==> src/rtl/rx_frame_receiver_param.sv <==
// Serial frame receiver: preamble/SFD hunt, MSB-first header+payload, inline CRC-8,
// destination filtering with optional broadcast, length-range check, done strobe.
module rx_frame_receiver_param #(
  parameter int unsigned     ID_W      = 2,
  parameter int unsigned     LEN_W     = 4,
  parameter int unsigned     MAX_BYTES = 16,
  parameter int unsigned     PRE_W     = 16,
  parameter logic [PRE_W-1:0] PREAMBLE = PRE_W'(16'hAAAA),
  parameter logic [7:0]      SFD       = 8'hAB,
  parameter logic [7:0]      CRC_POLY  = 8'h07,
  parameter logic [ID_W-1:0] MY_ID     = '0,
  parameter bit              BCAST_EN  = 1'b1
) (
  input  logic                   clk,
  input  logic                   rst,
  input  logic                   rx_line,
  output logic [ID_W-1:0]        dest_id,
  output logic [ID_W-1:0]        src_id,
  output logic [LEN_W-1:0]       length,
  output logic [8*MAX_BYTES-1:0] payload,
  output logic                   frame_valid,
  output logic                   crc_error,
  output logic                   len_error,
  output logic                   frame_done,
  output logic                   busy
);

  localparam int unsigned HDR_W   = 2*ID_W + LEN_W;
  localparam int unsigned PAY_W   = 8*MAX_BYTES;
  localparam int unsigned PCNT_W  = $clog2(PAY_W + 1);
  localparam int unsigned HCNT_W  = $clog2(HDR_W + 1);
  localparam int unsigned CNT_W   = (PCNT_W > HCNT_W) ? PCNT_W : HCNT_W;

  typedef enum logic [2:0] {
    S_WAIT_PRE,
    S_WAIT_SFD,
    S_HEADER,
    S_PAYLOAD,
    S_RX_CRC
  } state_t;

  state_t             state, state_n;
  logic [PRE_W-1:0]   pre_sr, pre_sr_n, pre_shift;
  logic [7:0]         sfd_sr, sfd_sr_n, sfd_shift;
  logic [HDR_W-1:0]   hdr_sr, hdr_sr_n, hdr_shift;
  logic [7:0]         crc_rx, crc_rx_n, crc_rx_shift;
  logic [7:0]         crc, crc_n, crc_upd;
  logic [CNT_W-1:0]   cnt, cnt_n, pay_last;
  logic [ID_W-1:0]    dest_n, src_n, hdr_dest, hdr_src;
  logic [LEN_W-1:0]   length_n, hdr_len;
  logic [PAY_W-1:0]   payload_n;
  logic               frame_valid_n, crc_error_n, len_error_n, frame_done_n, busy_n;
  logic               len_too_big, addr_ok;

  // Shifted-in candidates and decoded header fields for the current line bit
  assign pre_shift    = {pre_sr[PRE_W-2:0], rx_line};
  assign sfd_shift    = {sfd_sr[6:0], rx_line};
  assign hdr_shift    = {hdr_sr[HDR_W-2:0], rx_line};
  assign crc_rx_shift = {crc_rx[6:0], rx_line};
  assign hdr_dest     = hdr_shift[HDR_W-1 -: ID_W];
  assign hdr_src      = hdr_shift[LEN_W +: ID_W];
  assign hdr_len      = hdr_shift[LEN_W-1:0];
  assign len_too_big  = (32'(hdr_len) + 32'd1) > MAX_BYTES;
  assign addr_ok      = (hdr_dest == MY_ID) || (BCAST_EN && (hdr_dest == '1));
  assign pay_last     = CNT_W'((32'(length) + 32'd1) * 32'd8 - 32'd1);
  assign crc_upd      = {crc[6:0], 1'b0} ^ ((crc[7] ^ rx_line) ? CRC_POLY : 8'h00);

  // Registers: FSM state, hunt/deserialise datapath and held outputs
  always_ff @(posedge clk or posedge rst) begin
    if (rst) begin
      state       <= S_WAIT_PRE;
      pre_sr      <= '0;
      sfd_sr      <= '0;
      hdr_sr      <= '0;
      crc_rx      <= '0;
      crc         <= '0;
      cnt         <= '0;
      dest_id     <= '0;
      src_id      <= '0;
      length      <= '0;
      payload     <= '0;
      frame_valid <= 1'b0;
      crc_error   <= 1'b0;
      len_error   <= 1'b0;
      frame_done  <= 1'b0;
      busy        <= 1'b0;
    end else begin
      state       <= state_n;
      pre_sr      <= pre_sr_n;
      sfd_sr      <= sfd_sr_n;
      hdr_sr      <= hdr_sr_n;
      crc_rx      <= crc_rx_n;
      crc         <= crc_n;
      cnt         <= cnt_n;
      dest_id     <= dest_n;
      src_id      <= src_n;
      length      <= length_n;
      payload     <= payload_n;
      frame_valid <= frame_valid_n;
      crc_error   <= crc_error_n;
      len_error   <= len_error_n;
      frame_done  <= frame_done_n;
      busy        <= busy_n;
    end
  end

  // Next-state and next-output logic
  always_comb begin
    state_n       = state;
    pre_sr_n      = pre_sr;
    sfd_sr_n      = sfd_sr;
    hdr_sr_n      = hdr_sr;
    crc_rx_n      = crc_rx;
    crc_n         = crc;
    cnt_n         = cnt;
    dest_n        = dest_id;
    src_n         = src_id;
    length_n      = length;
    payload_n     = payload;
    frame_valid_n = frame_valid;
    crc_error_n   = crc_error;
    len_error_n   = len_error;
    frame_done_n  = 1'b0;

    case (state)
      S_WAIT_PRE: begin
        crc_n    = '0;
        pre_sr_n = pre_shift;
        if (pre_shift == PREAMBLE) state_n = S_WAIT_SFD;
      end
      S_WAIT_SFD: begin
        crc_n    = '0;
        sfd_sr_n = sfd_shift;
        if (sfd_shift == SFD) begin
          state_n       = S_HEADER;
          cnt_n         = '0;
          hdr_sr_n      = '0;
          frame_valid_n = 1'b0;
          crc_error_n   = 1'b0;
          len_error_n   = 1'b0;
        end
      end
      S_HEADER: begin
        // Hunt registers are cleared here so a later hunt starts from fresh bits
        pre_sr_n = '0;
        sfd_sr_n = '0;
        hdr_sr_n = hdr_shift;
        crc_n    = crc_upd;
        cnt_n    = cnt + CNT_W'(1);
        if (cnt == CNT_W'(HDR_W - 1)) begin
          cnt_n   = '0;
          state_n = S_WAIT_PRE;
          if (len_too_big) begin
            len_error_n  = 1'b1;
            frame_done_n = 1'b1;
          end else if (addr_ok) begin
            dest_n    = hdr_dest;
            src_n     = hdr_src;
            length_n  = hdr_len;
            payload_n = '0;
            state_n   = S_PAYLOAD;
          end
        end
      end
      S_PAYLOAD: begin
        payload_n = {payload[PAY_W-2:0], rx_line};
        crc_n     = crc_upd;
        cnt_n     = cnt + CNT_W'(1);
        if (cnt == pay_last) begin
          cnt_n    = '0;
          crc_rx_n = '0;
          state_n  = S_RX_CRC;
        end
      end
      S_RX_CRC: begin
        crc_rx_n = crc_rx_shift;
        cnt_n    = cnt + CNT_W'(1);
        if (cnt == CNT_W'(7)) begin
          cnt_n        = '0;
          frame_done_n = 1'b1;
          state_n      = S_WAIT_PRE;
          if (crc_rx_shift == crc) frame_valid_n = 1'b1;
          else                     crc_error_n   = 1'b1;
        end
      end
      default: state_n = S_WAIT_PRE;
    endcase

    busy_n = (state_n == S_HEADER) || (state_n == S_PAYLOAD) || (state_n == S_RX_CRC);
  end

endmodule

==> config.mk <==
export PLATFORM = ihp-sg13g2
export DESIGN_NAME = rx_frame_receiver_param
export DESIGN_NICKNAME = d
export VERILOG_FILES = /design/src/rtl/rx_frame_receiver_param.sv
export SDC_FILE = /design/constraint.sdc
export NUM_CORES = 1
export LEC_CHECK = 0
export BUFFER_PORTS_ARGS = -buffer_cell sg13g2_buf_2
export CAP_MARGIN = 15
export CORE_MARGIN = 20
export CORE_UTILIZATION = 40
export DETAILED_ROUTE_END_ITERATION = 7
export GPL_TIMING_DRIVEN = 0
export PLACE_DENSITY = 0.58
export SLEW_MARGIN = 25
export SYNTH_ARGS = -nofsm -noshare
export SYNTH_HDL_FRONTEND = slang
export SYNTH_SLANG_ARGS = --single-unit
==> constraint.sdc <==
create_clock -name clk -period 4.4 [get_ports clk]
set_input_delay 0.22 -clock clk [delete_from_list [all_inputs] [get_ports clk]]
set_output_delay 0.22 -clock clk [all_outputs]
set_load 0.01 [all_outputs]
==> results of run 1 <==
-- through the flow --
step                      power, µW  setup WS (ns)
after floorplan                3190          0.648
after global placement         3360         -0.855
after detailed placement       3370           2.44
after CTS                      4990           2.43
after global routing           5140           2.33
final                          4960           2.47
-- state kept, by name, summed over array words and instances (netlist names), 3 cells and up --
register  cells
hdr_sr        7
sfd_sr        7
state         3
crc           8
payload     128
length        4
cnt           8
pre_sr       15
crc_rx        7
-- layer usage --
layer	up-vias	GRT usage	wire length [µm]
Metal1	3682	-	-
Metal3	74	0.126	15100
Metal4	0	0.000680	531
Metal2	3110	0.171	16600
Metal5	-	0	0
-- cell families (layout without fill, tap and decap cells) --
logic type | after synthesis | count (layout)
buffers and inverters | 87 | 373
muxes | 8 | 8
and+or+nand+nor | 384 | 384
AOI/OAI and AO/OA | 204 | 204
DFF | 196 | 196
xor gates and xnor gates | 17 | 17
-- power groups by stage --
stage	Sequential [µW]	Combinational (µW)	Clock (µW)
2_1_floorplan	2800	384	0
3_3_place_gp	2830	528	0
3_5_place_dp	2800	573	0
4_1_cts	2780	575	1640
5_1_grt	2790	634	1720
6_report	2780	568	1620
-- what timing repair did --
item | in CTS | in global routing
gates resized for setup | 0 | 0
setup buffers | 0 | 0
endpoints found under the setup margin | 0 | 0
hold buffers | 0 | 1
hold endpoints to repair | 0 | 1
-- path summary, 6_finish.rpt --
kind	start	end	slack, ns	depth (start not counted)
max	cnt[0]	payload[7]	2.47	11
min	len_error	len_error	0.28	1
max reg2reg	cnt[0]	payload[7]	2.47	11
min reg2reg	len_error	len_error	0.28	1
max in group asynchronous	rst	payload[34]	3.35	6
min in group asynchronous	rst	payload[119]	0.41	4
-- placed cells by master, fill, tap and decap left out, types with 2 or more instances in the layout --
cell type,n
buf_1,116
buf_2,157
mux2_1,7
and3_1,3
and2_1,10
nor3_1,4
dfrbpq_1,196
nor2_1,12
nand3_1,8
xor2_1,11
xnor2_1,6
or3_1,3
buf_4,8
nand4_1,4
a21o_1,14
a21oi_2,2
inv_1,21
a22oi_1,10
a21oi_1,8
nand2b_1,9
o21ai_1,169
nor4_1,5
nand2_1,319
buf_8,51
buf_16,17
nor4_2,2
-- final cells by class --
| type | count | area share |
|---|---|---|
| timing repair buffer | 233 | 0.101 |
| clock buffer | 49 | 0.0775 |
| inverter | 19 | 0.00571 |
| buffer | 68 | 0.0470 |
| sequential | 196 | 0.495 |
| clock inverter | 4 | 0.00112 |
| multi-input combinational | 613 | 0.273 |
==> results.md, run 1 <==
## Finish
- non-filler cells in the finished layout: 1182
- layout filler cell count: 2219
- final standard cell area without fillers: 19400 µm²
- diodes inserted: 0
- layout cell share with drive strength beyond 1: 0.205
- final standard cell utilization of the core: 0.495
- total number of nets in the final design: 1183
- register cell area after layout: 9600 µm²
- footprint of the multi-input gates: 5290 µm²
- layout overhead on the synthesized area: 21.9%

## Timing
- highest attainable clock frequency: 518 MHz
- measured slew at the worst slew-check pin: 0.448 ns
- Hold Slack: 0.276 ns
- number of hold violations in the final report: 0
- unrepaired setup endpoints after global routing: false
- max-fanout violation count: 1
- total setup violations reported at the end of the flow: 0
- final cycle utilization of the critical path: 0.439
- tightest slew margin relative to the limit: 0.821
- maximum clock skew at final layout: 0.00646 ns
- post-layout min period: 1.93 ns
- summed negative setup slack over all endpoints: 0 ns
- Final Max Tran Viols: 0

## Clocking
- Clock Pin Slew Worst Setup and Hold Paths: 0.03 ns
- number of clock sinks: 196
- number of buffers created by CTS: 49
- Bufs on Longest Clock Path: 3
- clock root cell: buf_8
- clock insertion delay at the later pin of the skew report: 0.37 ns
- clock tree from TritonCTS: built
- count of H-tree levels built during CTS: 5

## Floorplan
- overall die area: 57300 µm²
- number of primary I/O pins: 144
- area of the placeable core: 39200 µm²
- inserted tap cell count: 0
- die extent in x: 239 µm
- placement row count: 52
- initial cell density of the core: 0.406
- die height: 239 µm

## Detailed routing
- Post-Route WL: 32200 µm
- DRC violations left: 0
- total via count after detailed routing: 6866
- iteration count of the initial detailed-routing pass: 4
- wire length per cell: 27.3 µm
- Detailed Route Iter0 Violations: 253
- Vias per Instance: 5.81
- number of nets still failing antenna checks after routing: 0

## GRT
- wire length of the first global-routing pass: 49300 µm
- vias in the first global route: 7116
- maximum number of pins on one net before global-route repair: 17
- GR Overflow Total: 0
- total global routing track utilization: 0.0733
- initial antenna violation count: 0

## Synthesis
- top flip-flop cell by instance count after synthesis: dfrbpq_1
- Compound-Gate Fraction of Synth Area: 0.122
- post-synthesis sequential area ratio: 0.603
- portion of synthesized cell area occupied by the leading cell type: 0.603
- summed instance area of the synthesized netlist: 15900 µm²
- synthesized netlist net count: 899
- ranking of synthesized cells by instance count: nand2_1 (319), dfrbpq_1 (196), o21ai_1 (169), buf_1 (26), buf_8 (18)
- number of distinct standard cells referenced by the synthesized netlist: 35
- ranking of synthesized cells by area: dfrbpq_1 (60%), nand2_1 (15%), o21ai_1 (9.6%), buf_8 (2.7%), buf_1 (1.2%)
- post-synthesis average cell area: 17.8 µm²
- basic-gate share of the synthesized area counting and, or, nand and nor cells: 0.186
- Yosys Warn Count: 1
- count leader, synth: nand2_1
- fraction of synthesized cell area in xor and xnor cells: 0.0155
- cell type contributing the most total cell area after synthesis: dfrbpq_1
- share of cell area taken by muxes after synthesis: 0.00924
- Synth Register Bits: 196
- main combinational cell family by area after synthesis: simple AND/OR/NAND/NOR gates
- cell count after synthesis: 896

## Critical path
- most repeated library cell on the critical path: buf_8
- Crit Path Category: reg -> reg
- arrival time worst endpoint: 2.17 ns
- kind of cell with the highest combined delay on the critical path: buffers and inverters
- sort of element at the start of the critical path: flop
- cell with the biggest individual delay on the critical path: buf_1
- critical path, cell by cell: buf_8 -> and3_1 -> buf_8 -> and3_1 -> and3_1 -> buf_2 -> buf_8 -> buf_1 -> buf_8 -> buf_1 -> o21ai_1
- Worst Path Required: 4.64 ns
- buffers plus inverters on the worst setup path: 7
- endpoint kind of the worst setup timing path: flop
- top fanout value on the critical path: 8
- max incr delay on CP: 0.36 ns

## Placed design
- Port Buf Inserts: 142
- instance area after placement: 17900 µm²
- cell total after placement: 1128
- last weighted congestion value of the routability-driven placer: 0.527
- Detailed Place HPWL: 24700 µm

## Power
- clock share of power: 0.326
- Sw Pwr: 951 µW
- IR drop worst, VDD: 7.55 mV
- sw frac: 0.192
- logic gate share of total power: 0.115
- sequential cell fraction of total power: 0.559
- leakage component of the power: 1.37 µW
- power per cell area: 256 nW/µm²
- Internal Dissipation: 4010 µW

## Status
- run status: complete, but fails checks
- violations in the final reports: max-fanout violations

## Job
- max-cap check violation count: 0

## Hold path
- path category of the worst min-delay check: reg -> reg

No activity file was read; power rests on OpenSTA's default activity.
==> run 2: changes to the inputs <==
- clock period: 4.4 -> 1.8 ns (I/O delays scaled with it)
==> run 2 against run 1 <==
Compared with the run above: the run still ends with max-fanout violations unresolved; critical endpoint is now payload[122]; die area unchanged; critical path type unchanged; sequential power increased by 140%; first-iteration DRC count increased by 28%.
==> results.md, run 2 (synthesis gave the netlist of run 1 again) <==
## Status
- run status: complete, but fails checks
- violations in the final reports: max-fanout violations

## Critical path
- top fanout value on the critical path: 8, unchanged
- max incr delay on CP: 0.18 ns, -0.18 ns
- cell with the biggest individual delay on the critical path: dfrbpq_1
- arrival time worst endpoint: 1.90 ns, -0.27 ns
- critical path, cell by cell: buf_8 -> and3_1 -> buf_8 -> and3_1 -> and3_1 -> buf_2 -> buf_8 -> buf_4 -> buf_8 -> buf_1 -> o21ai_1
- Crit Path Category: reg -> reg
- most repeated library cell on the critical path: buf_8
- sort of element at the start of the critical path: flop
- endpoint kind of the worst setup timing path: flop
- Worst Path Required: 2.05 ns, -2.59 ns

## Clocking
- Bufs on Longest Clock Path: 3, unchanged
- number of clock sinks: 196, unchanged
- number of buffers created by CTS: 49, unchanged
- clock tree from TritonCTS: built
- Clock Pin Slew Worst Setup and Hold Paths: 0.03 ns, about the same
- clock root cell: buf_8
- count of H-tree levels built during CTS: 5, unchanged
- clock insertion delay at the later pin of the skew report: 0.38 ns, about the same

## Placed design
- Detailed Place HPWL: 24800 µm, +0.26%
- last weighted congestion value of the routability-driven placer: 0.529, +0.40%
- instance area after placement: 17900 µm², +0.11%
- Port Buf Inserts: 142, unchanged

## Hold path
- path category of the worst min-delay check: in -> async

## Floorplan
- initial cell density of the core: 0.406, unchanged
- area of the placeable core: 39200 µm², unchanged
- die height: 239 µm, unchanged
- inserted tap cell count: 0, unchanged
- placement row count: 52, unchanged
- die extent in x: 239 µm, unchanged
- overall die area: 57300 µm², unchanged
- number of primary I/O pins: 144, unchanged

## Finish
- total number of nets in the final design: 1185, +0.17%
- layout overhead on the synthesized area: 22.1%
- final standard cell area without fillers: 19400 µm², +0.18%
- largest registers: payload x128, pre_sr x15
- flip-flop count of the largest register, all copies and words added: 128, unchanged
- diodes inserted: 0, unchanged
- highest-count cells in the layout ignoring fill and taps: nand2_1 (319), dfrbpq_1 (196), o21ai_1 (169), buf_2 (161), buf_1 (113)
- most frequent standard cell in the layout excluding fill and tap cells: nand2_1
- top register by number of flip-flops: payload
- layout filler cell count: 2242, +1.0%
- layout cell share with drive strength beyond 1: 0.209, +0.00472

## Timing
- number of hold violations in the final report: 0, unchanged
- max-fanout violation count: 1, unchanged
- tightest slew margin relative to the limit: 0.861, +0.0394
- Hold Slack: 0.274 ns, -0.00193 ns
- Final Max Tran Viols: 0, unchanged
- final cycle utilization of the critical path: 0.919, +0.481
- post-layout min period: 1.65 ns, -0.276 ns
- highest attainable clock frequency: 604 MHz, +17%
- measured slew at the worst slew-check pin: 0.349 ns, -0.0987 ns
- maximum clock skew at final layout: 0.0135 ns, +0.00702 ns
- unrepaired setup endpoints after global routing: false
- total setup violations reported at the end of the flow: 0, unchanged

## Detailed routing
- DRC violations left: 0, unchanged
- wire length per cell: 27.3 µm, +0.18%
- total via count after detailed routing: 6945, +1.2%
- Post-Route WL: 32400 µm, +0.35%
- Detailed Route Iter0 Violations: 324, +28%
- iteration count of the initial detailed-routing pass: 4, unchanged
- Vias per Instance: 5.87, +0.98%
- number of nets still failing antenna checks after routing: 0, unchanged

## Power
- power per cell area: 625 nW/µm², +140%
- leakage component of the power: 1.36 µW, -0.59%
- IR drop worst, VDD: 23.3 mV, +210%

## GRT
- initial antenna violation count: 0, unchanged
- total global routing track utilization: 0.0749, +0.00160
- GR Overflow Total: 0, unchanged
- vias in the first global route: 7330, +3.0%
- wire length of the first global-routing pass: 50600 µm, +2.7%
- maximum number of pins on one net before global-route repair: 17, unchanged

## Job
- max-cap check violation count: 0, unchanged

## run 2: where the power goes
part           switching [µW]  internal, µW  total, µW
Sequential                223          6570       6790
Clock                    1310          2640       3960
Combinational             800           596       1400
## run 2: layout make-up
class,instances,area (µm²),share of cell area
multi-input cells,613,5290,0.272
clock buffers,49,1500,0.0774
repair buffers,235,1990,0.102
plain buffers,68,911,0.0469
clock inverters,4,21.8,0.00112
flip-flops and latches,196,9600,0.494
inverters,19,116,0.00598
## run 2: through the flow
stage | power (µW) | instances | utilization | TNS (ns) | setup slack, ns
floorplan | 7750 | 896 | - | 0 | 0.642
global placement | 8140 | 1038 | 0.439 | 0 | 0.120
detailed placement | 8240 | 1130 | 0.456 | -8.16 | -0.160
CTS | 12200 | 1184 | 0.496 | 0 | 0.0172
global route | 12600 | 1184 | 0.496 | 0 | 0.00243
finish | 12100 | 1184 | 0.496 | 0 | 0.145
## run 2: timing repair
action,CTS,global route
setup buffers,0,0
hold endpoints to repair,2,0
hold buffers,1,0
endpoints found under the setup margin,64,71
resized for setup,1,5
## run 2: routing by layer
layer   vias up  wire, µm  share of wire  GRT usage
Metal5        -         0              0          0
Metal2     3197     16600           0.51      0.175
Metal1     3679         -              -          -
Metal3       69     15500           0.48      0.129
Metal4        0       246         0.0076   0.000227
## run 2: final timing paths
path,depth (start not counted),startpoint,endpoint,slack (ns)
max,11,cnt[0],payload[122],0.15
min in group clk,1,len_error,len_error,0.27
max in group asynchronous,6,rst,payload[25],0.85
max reg2reg,11,cnt[0],payload[122],0.15
min reg2reg,1,len_error,len_error,0.27
min,4,rst,length[1],0.27
## run 2: critical path, delay by kind of cell, from the launching register on
kind                   cells  cell delay, ns
AOI/OAI and AO/OA          1            0.10
buffers and inverters      7            0.79
DFF                        1            0.18
and+or+nand+nor            3            0.44
